==> src/rtl/dmem_pkg.sv <==
// Shared types and constants for the data-memory arbiter.
// Latency: n/a (declarations only).
// Backpressure: n/a.
package dmem_pkg;

    // Access sequencer states: IDLE picks a winner, ACCESS drives the memory
    // for exactly one cycle, RESP returns the result with a one-cycle ack.
    typedef enum logic [1:0] {
        IDLE   = 2'd0,
        ACCESS = 2'd1,
        RESP   = 2'd2
    } state_t;

    // Requester ids as stored in the winner register.
    localparam logic REQ_M = 1'b0;  // pipeline memory stage
    localparam logic REQ_D = 1'b1;  // debug / program loader

    // Default number of 64-bit words in the data memory.
    localparam int DMEM_DEPTH = 1024;

endpackage

==> src/rtl/dmem_arb_sel.sv <==
// Winner select between the pipeline (m) and debug (d) requesters.
// Latency: combinational select; the round-robin pointer updates on the grant edge.
// Backpressure: none; the loser simply keeps its request high and is re-evaluated.
//
// Ports: clk, rst_n (async active-low), m_req, d_req (raw requests),
//        grant_en (a grant is taken this cycle), winner (REQ_M / REQ_D).
// Build option: DMEM_ARB_RR_EN selects round-robin; otherwise m has fixed priority.
module dmem_arb_sel
    import dmem_pkg::*;
(
    input  logic clk,
    input  logic rst_n,
    input  logic m_req,
    input  logic d_req,
    input  logic grant_en,
    output logic winner
);

`ifdef DMEM_ARB_RR_EN
    // Id of the requester granted most recently. Resets to d so that the
    // first contended grant after reset goes to m.
    logic last_grant;

    always_comb begin
        winner = REQ_M;
        if (m_req && d_req) begin
            // Under contention the requester not served last time wins.
            winner = ~last_grant;
        end else if (d_req) begin
            winner = REQ_D;
        end
    end

    always_ff @(posedge clk or negedge rst_n) begin
        if (!rst_n) begin
            last_grant <= REQ_D;
        end else if (grant_en) begin
            last_grant <= winner;
        end
    end
`else
    // Fixed priority: d only wins when m is not asking.
    assign winner = (d_req && !m_req) ? REQ_D : REQ_M;

    // The pointer does not exist in this build; these inputs are intentionally idle.
    logic unused_sel;
    assign unused_sel = &{1'b0, clk, rst_n, grant_en};
`endif

endmodule

==> src/rtl/dmem_arbiter.sv <==
// Sequences pipeline (m) and debug (d) accesses onto the single-port data memory.
// Latency: 3 cycles per in-range access (IDLE, ACCESS, RESP), 2 for an out-of-range address.
// Backpressure: req/ack handshake; a losing requester holds req until its own ack.
//
// Ports: clk, rst_n (async active-low);
//        m_req/m_we/m_addr/m_wdata -> m_ack   pipeline port
//        d_req/d_we/d_addr/d_wdata -> d_ack   debug port
//        rsp_rdata/rsp_err                    response, valid only while an ack is high
//        mem_addr/mem_wen/mem_ren/mem_wdata   to the memory (Add, wEn, rEn, M_valA)
//        mem_rdata/mem_err                    from the memory (m_valM, dmem_err)
// Build option: DMEM_ARB_RR_EN enables round-robin arbitration in dmem_arb_sel.
module dmem_arbiter
    import dmem_pkg::*;
#(
    parameter int DEPTH = DMEM_DEPTH,
    parameter int AW    = 64,
    parameter int DW    = 64
) (
    input  logic          clk,
    input  logic          rst_n,

    input  logic          m_req,
    input  logic          m_we,
    input  logic [AW-1:0] m_addr,
    input  logic [DW-1:0] m_wdata,
    output logic          m_ack,

    input  logic          d_req,
    input  logic          d_we,
    input  logic [AW-1:0] d_addr,
    input  logic [DW-1:0] d_wdata,
    output logic          d_ack,

    output logic [DW-1:0] rsp_rdata,
    output logic          rsp_err,

    output logic [AW-1:0] mem_addr,
    output logic          mem_wen,
    output logic          mem_ren,
    output logic [DW-1:0] mem_wdata,
    input  logic [DW-1:0] mem_rdata,
    input  logic          mem_err
);

    // Full-width limit so high address bits are never silently dropped.
    localparam logic [AW-1:0] DEPTH_AW = AW'(DEPTH);

    state_t        state;
    logic          cmd_we;     // latched access type of the current command
    logic          cmd_id;     // latched winner id of the current command

    logic          winner;
    logic          grant_en;
    logic          sel_we;
    logic [AW-1:0] sel_addr;
    logic [DW-1:0] sel_wdata;
    logic          sel_in_range;

    // A grant is only taken from IDLE; requests seen in ACCESS/RESP wait.
    assign grant_en = (state == IDLE) && (m_req || d_req);

    dmem_arb_sel u_sel (
        .clk      (clk),
        .rst_n    (rst_n),
        .m_req    (m_req),
        .d_req    (d_req),
        .grant_en (grant_en),
        .winner   (winner)
    );

    assign sel_we       = (winner == REQ_D) ? d_we    : m_we;
    assign sel_addr     = (winner == REQ_D) ? d_addr  : m_addr;
    assign sel_wdata    = (winner == REQ_D) ? d_wdata : m_wdata;
    assign sel_in_range = (sel_addr < DEPTH_AW);

    // mem_addr/mem_wdata double as the latched address/data of the command;
    // the enables are only ever set in the IDLE->ACCESS transition and set
    // to complementary values, so wEn and rEn can never overlap.
    always_ff @(posedge clk or negedge rst_n) begin
        if (!rst_n) begin
            state     <= IDLE;
            cmd_we    <= 1'b0;
            cmd_id    <= REQ_M;
            m_ack     <= 1'b0;
            d_ack     <= 1'b0;
            rsp_rdata <= '0;
            rsp_err   <= 1'b0;
            mem_addr  <= '0;
            mem_wen   <= 1'b0;
            mem_ren   <= 1'b0;
            mem_wdata <= '0;
        end else begin
            case (state)
                IDLE: begin
                    if (grant_en) begin
                        cmd_id <= winner;
                        cmd_we <= sel_we;
                        if (sel_in_range) begin
                            mem_addr  <= sel_addr;
                            mem_wdata <= sel_wdata;
                            mem_wen   <= sel_we;
                            mem_ren   <= !sel_we;
                            state     <= ACCESS;
                        end else begin
                            // Out of range: never touch the memory, answer
                            // directly with an error in the next cycle.
                            rsp_rdata <= '0;
                            rsp_err   <= 1'b1;
                            m_ack     <= (winner == REQ_M);
                            d_ack     <= (winner == REQ_D);
                            state     <= RESP;
                        end
                    end
                end

                ACCESS: begin
                    rsp_rdata <= cmd_we ? '0 : mem_rdata;
                    rsp_err   <= mem_err;
                    mem_wen   <= 1'b0;
                    mem_ren   <= 1'b0;
                    m_ack     <= (cmd_id == REQ_M);
                    d_ack     <= (cmd_id == REQ_D);
                    state     <= RESP;
                end

                RESP: begin
                    m_ack     <= 1'b0;
                    d_ack     <= 1'b0;
                    rsp_rdata <= '0;
                    rsp_err   <= 1'b0;
                    state     <= IDLE;
                end

                default: begin
                    state <= IDLE;
                end
            endcase
        end
    end

endmodule

==> config.mk <==
export PLATFORM = asap7
export DESIGN_NAME = dmem_arbiter
export DESIGN_NICKNAME = d
export VERILOG_FILES = /design/src/rtl/dmem_pkg.sv /design/src/rtl/dmem_arb_sel.sv /design/src/rtl/dmem_arbiter.sv
export SDC_FILE = /design/constraint.sdc
export NUM_CORES = 1
export LEC_CHECK = 0
export BUFFER_PORTS_ARGS = -buffer_cell BUFx2_ASAP7_75t_R
export CAP_MARGIN = 30
export CORE_ASPECT_RATIO = 1.5
export CORE_MARGIN = 1
export CORE_UTILIZATION = 38
export CORNER = BC
export DETAILED_ROUTE_END_ITERATION = 6
export PLACE_DENSITY = 0.68
export SYNTH_ARGS = -nofsm -noshare
export SYNTH_HDL_FRONTEND = slang
export SYNTH_HIERARCHICAL = 1
export SYNTH_MINIMUM_KEEP_SIZE = 0
export SYNTH_SLANG_ARGS = --single-unit
export TNS_END_PERCENT = 50
==> constraint.sdc <==
# times in ps, capacitances in fF
create_clock -name clk -period 340 [get_ports clk]
set_input_delay 68 -clock clk [delete_from_list [all_inputs] [get_ports clk]]
set_output_delay 68 -clock clk [all_outputs]
set_load 0.5 [all_outputs]
==> metrics.txt, run 1 <==
status=completed; setup TNS=0 ps; max_cap viols=0; Max stage delay cell, worst path=OR4x2; CTS tree=done; sequential share of the synthesized area=between 50% and 60%; YS warnings=33; CP Class=primary input to register; RSZ-0062 raised after global routing=false; FF-to-FF path depth=7; # IOs=524; die area=447 sq um; clk root buf=BUFx8; CTS buffer count=11; # clock sinks=201; Mapped Cells=964; Final Hold Fails=0; worst skew pair latency=59 ps; number of port buffers=523; Setup Skew=4.97 ps; post-CTS setup buffer count=0; Rel. slew slack=a little over two fifths; Post-Syn Area=approximately 140 sq um; flops & latches, synth=201; filler instances=approximately 1900; gr usage total=10.6%; cell row count=86; Mapped Avg Cell Area=0.144 sq um; vias in the first global route=11100; CP Launch Point=m_req; post-DP HPWL=3.23 mm; worst-path cell chain=BUFx2 -> INVx2 -> AND2x4 -> INVx3 -> OR5x1 -> AO22x1 -> OR4x2 -> BUFx24 -> OR3x1 -> OA21x2; Max Freq=between 3000 and 4000 MHz; die height=about 25 um; drt pass-1 iters=4; Leakage=104 nW; actual slew at the worst max-slew pin=183 ps; critical path endpoint=mem_wdata[18]$_DFFE_PN0P_; global-route wire length before repair=6.05 mm; CTS resizes=0; share of cells above drive strength 1=44.3%; Synth cell types=29; CP required=392 ps; Synth async-reset ratio=100%; Placer Congestion=~0.58; final setup vio count=0; Worst R2R Start=state[1]$_DFFE_PN0P_; H-tree depth=1; diodes inserted=0; CP Capture Type=register; core area=361 sq um; fin crit share=between 80 and 90%; antenna-violating nets left=0; Crit path largest cell delay=44 ps; Worst Path Arrival=350 ps; worst-case clock buffer depth=3; CTS Hold Buffers Added=0; Initial Utilization=38.5%; drt via density=6.38; worst hold path class=primary input to async pin; post-layout min period=~300 ps; FF-to-FF setup slack=slightly below 100 ps; largest net degree at the start of global routing=68; CP max FO=55; r2r endpoint=mem_addr[48]$_DFFE_PN0P_; Final nets=1989; chip width=17.6 um; Most used DFF post-synth=DFFASRHQNx1; Reg clk slew, reported paths=15 ps; Worst VDD drop=0.00564 V; PD cells=7230 nW/um^2; max-slew violation count=0; DRT iter0 DRCs=301; vias=between 10000 and 15000; Worst Slack Setup Final=42.5 ps; Setup crit start kind=primary input; pre-CTS worst setup slack=slightly below 3 ps; wire length per cell=roughly 2.2 um; Area Growth Syn to Fin=38.3%; Total Wirelength=4.08 mm; total congestion overflow=0; DRC violations left=0
through the flow:
stage	total power, mW	instance area (sq um)	std cells	hold WS [ps]	utilization (%)
after floorplan	0.715	148	1164	37.2	-
after global placement	0.823	188	1821	38.8	52.2
after detailed placement	0.823	188	1821	39.1	52.2
after CTS	1.40	192	1837	18.6	53.2
after global routing	1.43	192	1837	15.3	53.2
final	1.39	192	1837	15.0	53.2
registers in the layout, summed over array words and instances, names as in the netlist:
name and flops:
mem_wdata 64, m_ack 1, cmd_id 1, rsp_rdata 64, mem_addr 64, rsp_err 1
d_ack 1, mem_wen 1, state 2, cmd_we 1, mem_ren 1
worst min-delay path by stage:
stage                            startpoint                        to  slack (ps)  cells past startpoint
after global routing                  rst_n  mem_addr[44]$_DFFE_PN0P_          15                      1
final                                 rst_n  mem_addr[43]$_DFFE_PN0P_          15                      1
after global placement    m_ack$_DFFE_PN0P_         m_ack$_DFFE_PN0P_          39                      1
after CTS                             rst_n  mem_addr[43]$_DFFE_PN0P_          19                      1
after floorplan           m_ack$_DFFE_PN0P_         m_ack$_DFFE_PN0P_          37                      1
after detailed placement  m_ack$_DFFE_PN0P_         m_ack$_DFFE_PN0P_          39                      1
synth_stat cells (all sizes together) (5+ instances only):
master       n  area (sq um)
DFFASRHQN  201          76.2
AO21        78          6.82
INV        206          9.05
BUF         71          6.31
OA21        79          8.06
AO32        64          7.46
NOR2        59          5.16
AO22         7         0.933
OR3         76          6.65
AND2        77          6.79
OR4          5         0.510
OR5         26          3.03
cell type report:
| class | count | area, sq um | area share, % |
|---|---|---|---|
| multi-input combinational | 485 | 47.3 | 24.7 |
| sequential | 201 | 76.2 | 39.7 |
| inverter | 206 | 9.05 | 4.72 |
| tap | 172 | 5.02 | 2.61 |
| tie | 201 | 8.79 | 4.58 |
| clock inverter | 2 | 0.175 | 0.0911 |
| clock buffer | 14 | 3.47 | 1.81 |
| timing repair buffer | 556 | 42.0 | 21.9 |
layer usage:
metal,GRT usage [%],vias up,wire [um]
M1,-,4356,-
M2,22.6,6123,1320
M3,20.0,1006,1810
M4,6.06,237,699
M5,3.90,2,240
M6,0,0,3
M7,0,-,0
placed cells by master (no fill, tap or decap), types with 3 or more instances in the layout:
cell type / n
AND2x2: 76
AO21x1: 78
AO22x1: 6
AO32x1: 64
BUFx16f: 8
BUFx2: 524
BUFx3: 22
BUFx6f: 10
BUFx8: 3
DFFASRHQNx1: 201
INVx1: 204
NOR2x1: 58
OA21x2: 79
OR3x1: 76
OR4x1: 3
OR5x1: 26
TIEHIx1: 201
kinds of logic (layout without fill, tap and decap cells):
logic type	after synthesis	count (layout)	synth area share (%)
XOR/XNOR	1	1	0.115
flip-flops	201	201	54.9
buffers and inverters	277	778	11.1
other	1	201	0.0315
AND/OR/NAND/NOR	250	250	16.5
AO/OA/AOI/OAI	234	234	17.4
critical path, delay by kind of cell:
kind                   cells  cell delay [ps]
AND/OR/NAND/NOR            4              138
buffers and inverters      4               69
AO/OA/AOI/OAI              2               33
power breakdown:
group          internal [mW]  switching, mW
registers              0.569        0.00432
logic                  0.114          0.122
clock network          0.286          0.292
total                  0.969          0.419
(Power assumes the default switching activity.)
==> run 2: changes to the inputs <==
--- a/config.mk
+++ b/config.mk
@@ -12,7 +12,7 @@
 export CORE_UTILIZATION = 38
 export CORNER = BC
 export DETAILED_ROUTE_END_ITERATION = 6
-export PLACE_DENSITY = 0.68
+export PLACE_DENSITY = 0.75
 export SYNTH_ARGS = -nofsm -noshare
 export SYNTH_HDL_FRONTEND = slang
 export SYNTH_HIERARCHICAL = 1
==> run 2 against run 1 <==
Against the previous run: fmax increased by 8.6%; via count decreased by 0.38%; sequential cell count unchanged; hold slack got worse by 2.5 ps; clock power increased by 3.6%; die area unchanged; utilization increased by 0.13 points; critical endpoint is now mem_wdata[26]$_DFFE_PN0P_; sequential share of layout area decreased by 0.096 points; critical path depth unchanged; first-iteration DRC count increased by 15%; clock skew decreased by 0.18 ps; non-clock buffer count unchanged.
==> metrics.txt, run 2 (same netlist as run 1, synthesis figures left out) <==
status=completed; dpl cell area=approximately 190 sq um; H-tree depth=1; Leakage=105 nW; post-layout min period=around 270 ps; drt via density=6.35; worst hold path class=primary input to async pin; Highest Signal Layer=M5; Placer Congestion=0.604; CP Class=primary input to register; Setup crit start kind=primary input; vias=11700; Final Hold Fails=0; post-DP HPWL=3.28 mm; CTS Hold Buffers Added=0; largest net degree at the start of global routing=75; global-route wire length before repair=6.03 mm; Max Freq=3650 MHz; die area=between 400 and 500 sq um; cell row count=86; final setup vio count=0; Reg clk slew, reported paths=approximately 15 ps; Worst Path Arrival=327 ps; number of port buffers=523; DRT iter0 DRCs=346; M4 routed WL=658 um; Initial Utilization=38.5%; DRT M2 WL=1.28 mm; setup TNS=0 ps; CTS tree=done; Area Growth Syn to Fin=38.6%; chip width=17.6 um; Design Area, Final=192 sq um; clk root buf=BUFx8; Final nets=1989; # IOs=524; CP Capture Type=register; gr usage total=10.6%; Setup Skew=4.79 ps; post-CTS setup buffer count=0; WL M3=1.84 mm; most frequent cells in the layout=522 x BUFx2, 204 x INVx1, 201 x DFFASRHQNx1, 201 x TIEHIx1, 79 x OA21x2; CP required=393 ps; PD cells=between 7000 and 8000 nW/um^2; # clock sinks=201; CTS buffer count=11; die height=roughly 25 um; fin crit share=approximately four fifths; CP max FO=41; share of cells above drive strength 1=44.4%; diodes inserted=0; vias in the first global route=11300; DRC violations left=0; max-slew violation count=0; total congestion overflow=0; leading cell type in the layout, fill and taps excluded=BUFx2; CTS resizes=0; Regs by FF count=mem_addr: 64 flops, mem_wdata: 64 flops, rsp_rdata: 64 flops; Total Wirelength=slightly above 4 mm; Rel. slew slack=14.3%; drt pass-1 iters=4; worst skew pair latency=59 ps; Worst VDD drop=around 0.0056 V; filler instances=1821; max_cap viols=0; core area=361 sq um; antenna-violating nets left=0; RSZ-0062 raised after global routing=false; wire length per cell=between 2 and 2.5 um; actual slew at the worst max-slew pin=roughly 270 ps; worst-case clock buffer depth=3
## run 2: cell count changes in the layout (fill, tap and decap cells not counted), sizes merged
cell  previous run  this run
INV            208       209
## run 2: critical path, cell delays in order
cell    delay (ps)
BUFx2           13
INVx2            6
AND2x4          20
INVx3           18
OR5x1           30
AO22x1          27
OR4x2           45
BUFx6f          22
OR3x1           33
OA21x2          14
## run 2: cell type report
cell class	instances	area (sq um)	share of cell area, %
flip-flops and latches	201	76.2	39.6
multi-input cells	485	47.3	24.6
repair buffers	556	42.2	21.9
inverters	206	9.05	4.70
tie cells	201	8.79	4.57
well taps	172	5.02	2.61
clock buffers	14	3.67	1.91
clock inverters	3	0.262	0.136
## run 2: per-stage QoR
stage	total power, mW	utilization, %	cells	hold slack, ps	setup WS (ps)
after floorplan	0.715	-	1164	37.2	61.1
after detailed placement	0.826	52.2	1821	38.8	15.4
after global placement	0.825	52.2	1821	38.5	18.5
after global routing	1.46	53.3	1838	9.66	61.5
final	1.41	53.3	1838	12.5	66.1
after CTS	1.42	53.3	1838	20.4	75.9
## run 2: path summary, 6_finish.rpt
path / cells past startpoint / to / slack, ps / startpoint
max: 10 / mem_wdata[26]$_DFFE_PN0P_ / 66 / m_req
max in group asynchronous: 2 / rsp_rdata[55]$_DFFE_PN0P_ / 166 / rst_n
max reg2reg: 6 / mem_wdata[26]$_DFFE_PN0P_ / 84 / state[1]$_DFFE_PN0P_
min reg2reg: 1 / m_ack$_DFFE_PN0P_ / 39 / m_ack$_DFFE_PN0P_
min: 1 / mem_addr[47]$_DFFE_PN0P_ / 13 / rst_n
min in group clk: 2 / rsp_rdata[51]$_DFFE_PN0P_ / 23 / mem_rdata[51]
## run 2: power by group
group | leakage (nW) | internal, mW | switching [mW]
combinational | 79.1 | 0.117 | 0.117
sequential | 21.8 | 0.569 | 0.00970
clock | 3.79 | 0.307 | 0.293
## run 2: routing by layer
metal  vias up  GRT usage (%)
M1        4357              -
M2        6077           21.9
M3         993           20.7
M4         252           5.59
M5           0           4.11
M6           0              0
M7           -              0
==> run 3: changes to the inputs <==
--- a/config.mk
+++ b/config.mk
@@ -12,7 +12,7 @@
 export CORE_UTILIZATION = 38
 export CORNER = BC
 export DETAILED_ROUTE_END_ITERATION = 6
-export PLACE_DENSITY = 0.75
+export PLACE_DENSITY = 0.77
 export SYNTH_ARGS = -nofsm -noshare
 export SYNTH_HDL_FRONTEND = slang
 export SYNTH_HIERARCHICAL = 1
==> constraint.sdc (replaced) <==
# times in ps, capacitances in fF
create_clock -name clk -period 250 [get_ports clk]
set_input_delay 50 -clock clk [delete_from_list [all_inputs] [get_ports clk]]
set_output_delay 50 -clock clk [all_outputs]
set_load 0.5 [all_outputs]
==> run 3 against run 2 <==
Against the previous run: combinational power up 41%; first-iteration DRC count down 23%; total power up 35%; clock power up 34%; global-route usage down 0.31 points; clock skew down 0.83 ps; hold slack worse by 8.8 ps; sequential cell count unchanged; sequential share of layout area down 0.24 points; die area unchanged; final area up 0.61%; largest power group unchanged; highest routed layer unchanged.
==> metrics.txt, run 3 (same netlist as run 1, synthesis figures left out) <==
status=completed; Worst VDD drop=0.00877 V; WP buf/inv=4; worst hold path class=primary input to register; CTS tree=done; Crit path largest cell delay=42 ps; worst-path cell chain=BUFx2 -> INVx4 -> AND2x4 -> BUFx6f -> OR5x1 -> AO22x2 -> OR4x2 -> BUFx3 -> OR3x1 -> OA21x2; vias in the first global route=11200; gr usage total=10.3%; vias=11800; max_cap viols=0; Final Core Density=53.6%; CP max FO=30; DRT iter0 DRCs=268; Total Wirelength=3.93 mm; CP required=302 ps; internal power=1.35 mW; Rel. slew slack=approximately 53%; FF-to-FF path depth=6; # clock sinks=201; P_sw=about 0.57 mW; post-layout min period=approximately 250 ps; Final nets=2005; Setup crit start kind=primary input; post-CTS setup buffer count=0; Reg clk slew, reported paths=17 ps; global-route wire length before repair=5.92 mm; H-tree depth=1; drt pass-1 iters=3; hold depth=2; worst-case clock buffer depth=3; Power, Total=1.91 mW; Initial Utilization=38.5%; Max Freq=4080 MHz; actual slew at the worst max-slew pin=152 ps; number of port buffers=523; fin crit share=98.0%; DRC violations left=0; Design Area, Final=between 150 and 200 sq um; most frequent cells in the layout=524 x BUFx2, 204 x INVx1, 201 x DFFASRHQNx1, 201 x TIEHIx1, 79 x OA21x2; family with the most delay on the worst path=simple AND/OR/NAND/NOR gates; worst skew pair latency=58 ps; cell row count=86; sequential share of power=between 40 and 50%; Regs by FF count=mem_addr: 64 flops, mem_wdata: 64 flops, rsp_rdata: 64 flops; core area=361 sq um; share of cells above drive strength 1=roughly 45%; CP Depth=10; Sw Ratio=29.6%; Comb pwr share=17.2%; max-slew violation count=0; Leakage=106 nW; Setup Skew=~4.0 ps; Max stage delay cell, worst path=OR4x2; antenna-violating nets left=0; Area Growth Syn to Fin=39.5%; Worst Path Arrival=297 ps; die height=25.4 um; drt via density=6.37; wire length per cell=2.12 um; clk root buf=BUFx8; dpl cell area=approximately 190 sq um; CTS resizes=0; chip width=between 15 and 20 um; Final Hold Fails=0; post-DP HPWL=roughly 3.2 mm; PD cells=9870 nW/um^2; Clk pwr share=42.1%; filler instances=around 1900; diodes inserted=0; Placer Congestion=0.588; leading cell type in the layout, fill and taps excluded=BUFx2; CP Class=primary input to register; RSZ-0062 raised after global routing=false; total congestion overflow=0; CP Capture Type=register; CTS buffer count=11; largest net degree at the start of global routing=66; die area=447 sq um; # IOs=~520; final setup vio count=0
run 3: cell types whose count changed in the layout (fill, tap and decap cells not counted), sizes merged:
cell	change
BUF	+16
INV	-1
run 3: timing repair:
| item | CTS | global route |
|---|---|---|
| endpoints found under the hold margin | 0 | 6 |
| hold buffers | 0 | 1 |
| setup endpoints to repair | 0 | 0 |
run 3: power groups by stage:
stage | logic (mW) | clock network [mW] | registers (mW)
2_1_floorplan | 0.173 | 0 | 0.799
3_3_place_gp | 0.323 | 0 | 0.798
3_5_place_dp | 0.325 | 0 | 0.798
4_1_cts | 0.326 | 0.818 | 0.779
5_1_grt | 0.345 | 0.849 | 0.776
6_report | 0.329 | 0.806 | 0.777
run 3: through the flow:
step	cells	hold slack [ps]	setup WS [ps]	setup TNS [ps]
after floorplan	1164	33.1	-1.90	-185
after global placement	1836	38.2	-44.7	-7975
after detailed placement	1836	39.3	-47.0	-8266
after CTS	1852	0.243	13.4	0
after global routing	1853	0.954	4.32	0
final	1853	3.74	4.88	0
run 3: cell type report:
type                            count  area [sq um]  share of cell area, %
Multi-Input combinational cell    485          47.4                   24.5
Tie cell                          201          8.79                   4.54
Tap cell                          172          5.02                   2.59
Clock buffer                       14          3.63                   1.87
Sequential cell                   201          76.2                   39.3
Clock inverter                      2         0.190                 0.0979
Timing Repair Buffer              572          43.4                   22.4
Inverter                          206          9.10                   4.70
run 3: worst paths after layout:
check,slack [ps],endpoint,startpoint
max,5,mem_wdata[43]$_DFFE_PN0P_,m_req
min,4,rsp_rdata[26]$_DFFE_PN0P_,mem_rdata[26]
max reg2reg,35,rsp_rdata[57]$_DFFE_PN0P_,state[1]$_DFFE_PN0P_
min reg2reg,39,m_ack$_DFFE_PN0P_,m_ack$_DFFE_PN0P_
max in group asynchronous,162,mem_addr[42]$_DFFE_PN0P_,rst_n
min in group asynchronous,11,mem_addr[6]$_DFFE_PN0P_,rst_n
run 3: per-layer routing:
layer / GRT usage (%) / vias up / routed length (um)
M6: 0 / 0 / 0
M5: 3.64 / 0 / 228
M4: 4.83 / 220 / 672
M7: 0 / - / 0
M3: 21.0 / 1045 / 1840
M1: - / 4388 / -
M2: 20.9 / 6142 / 1200
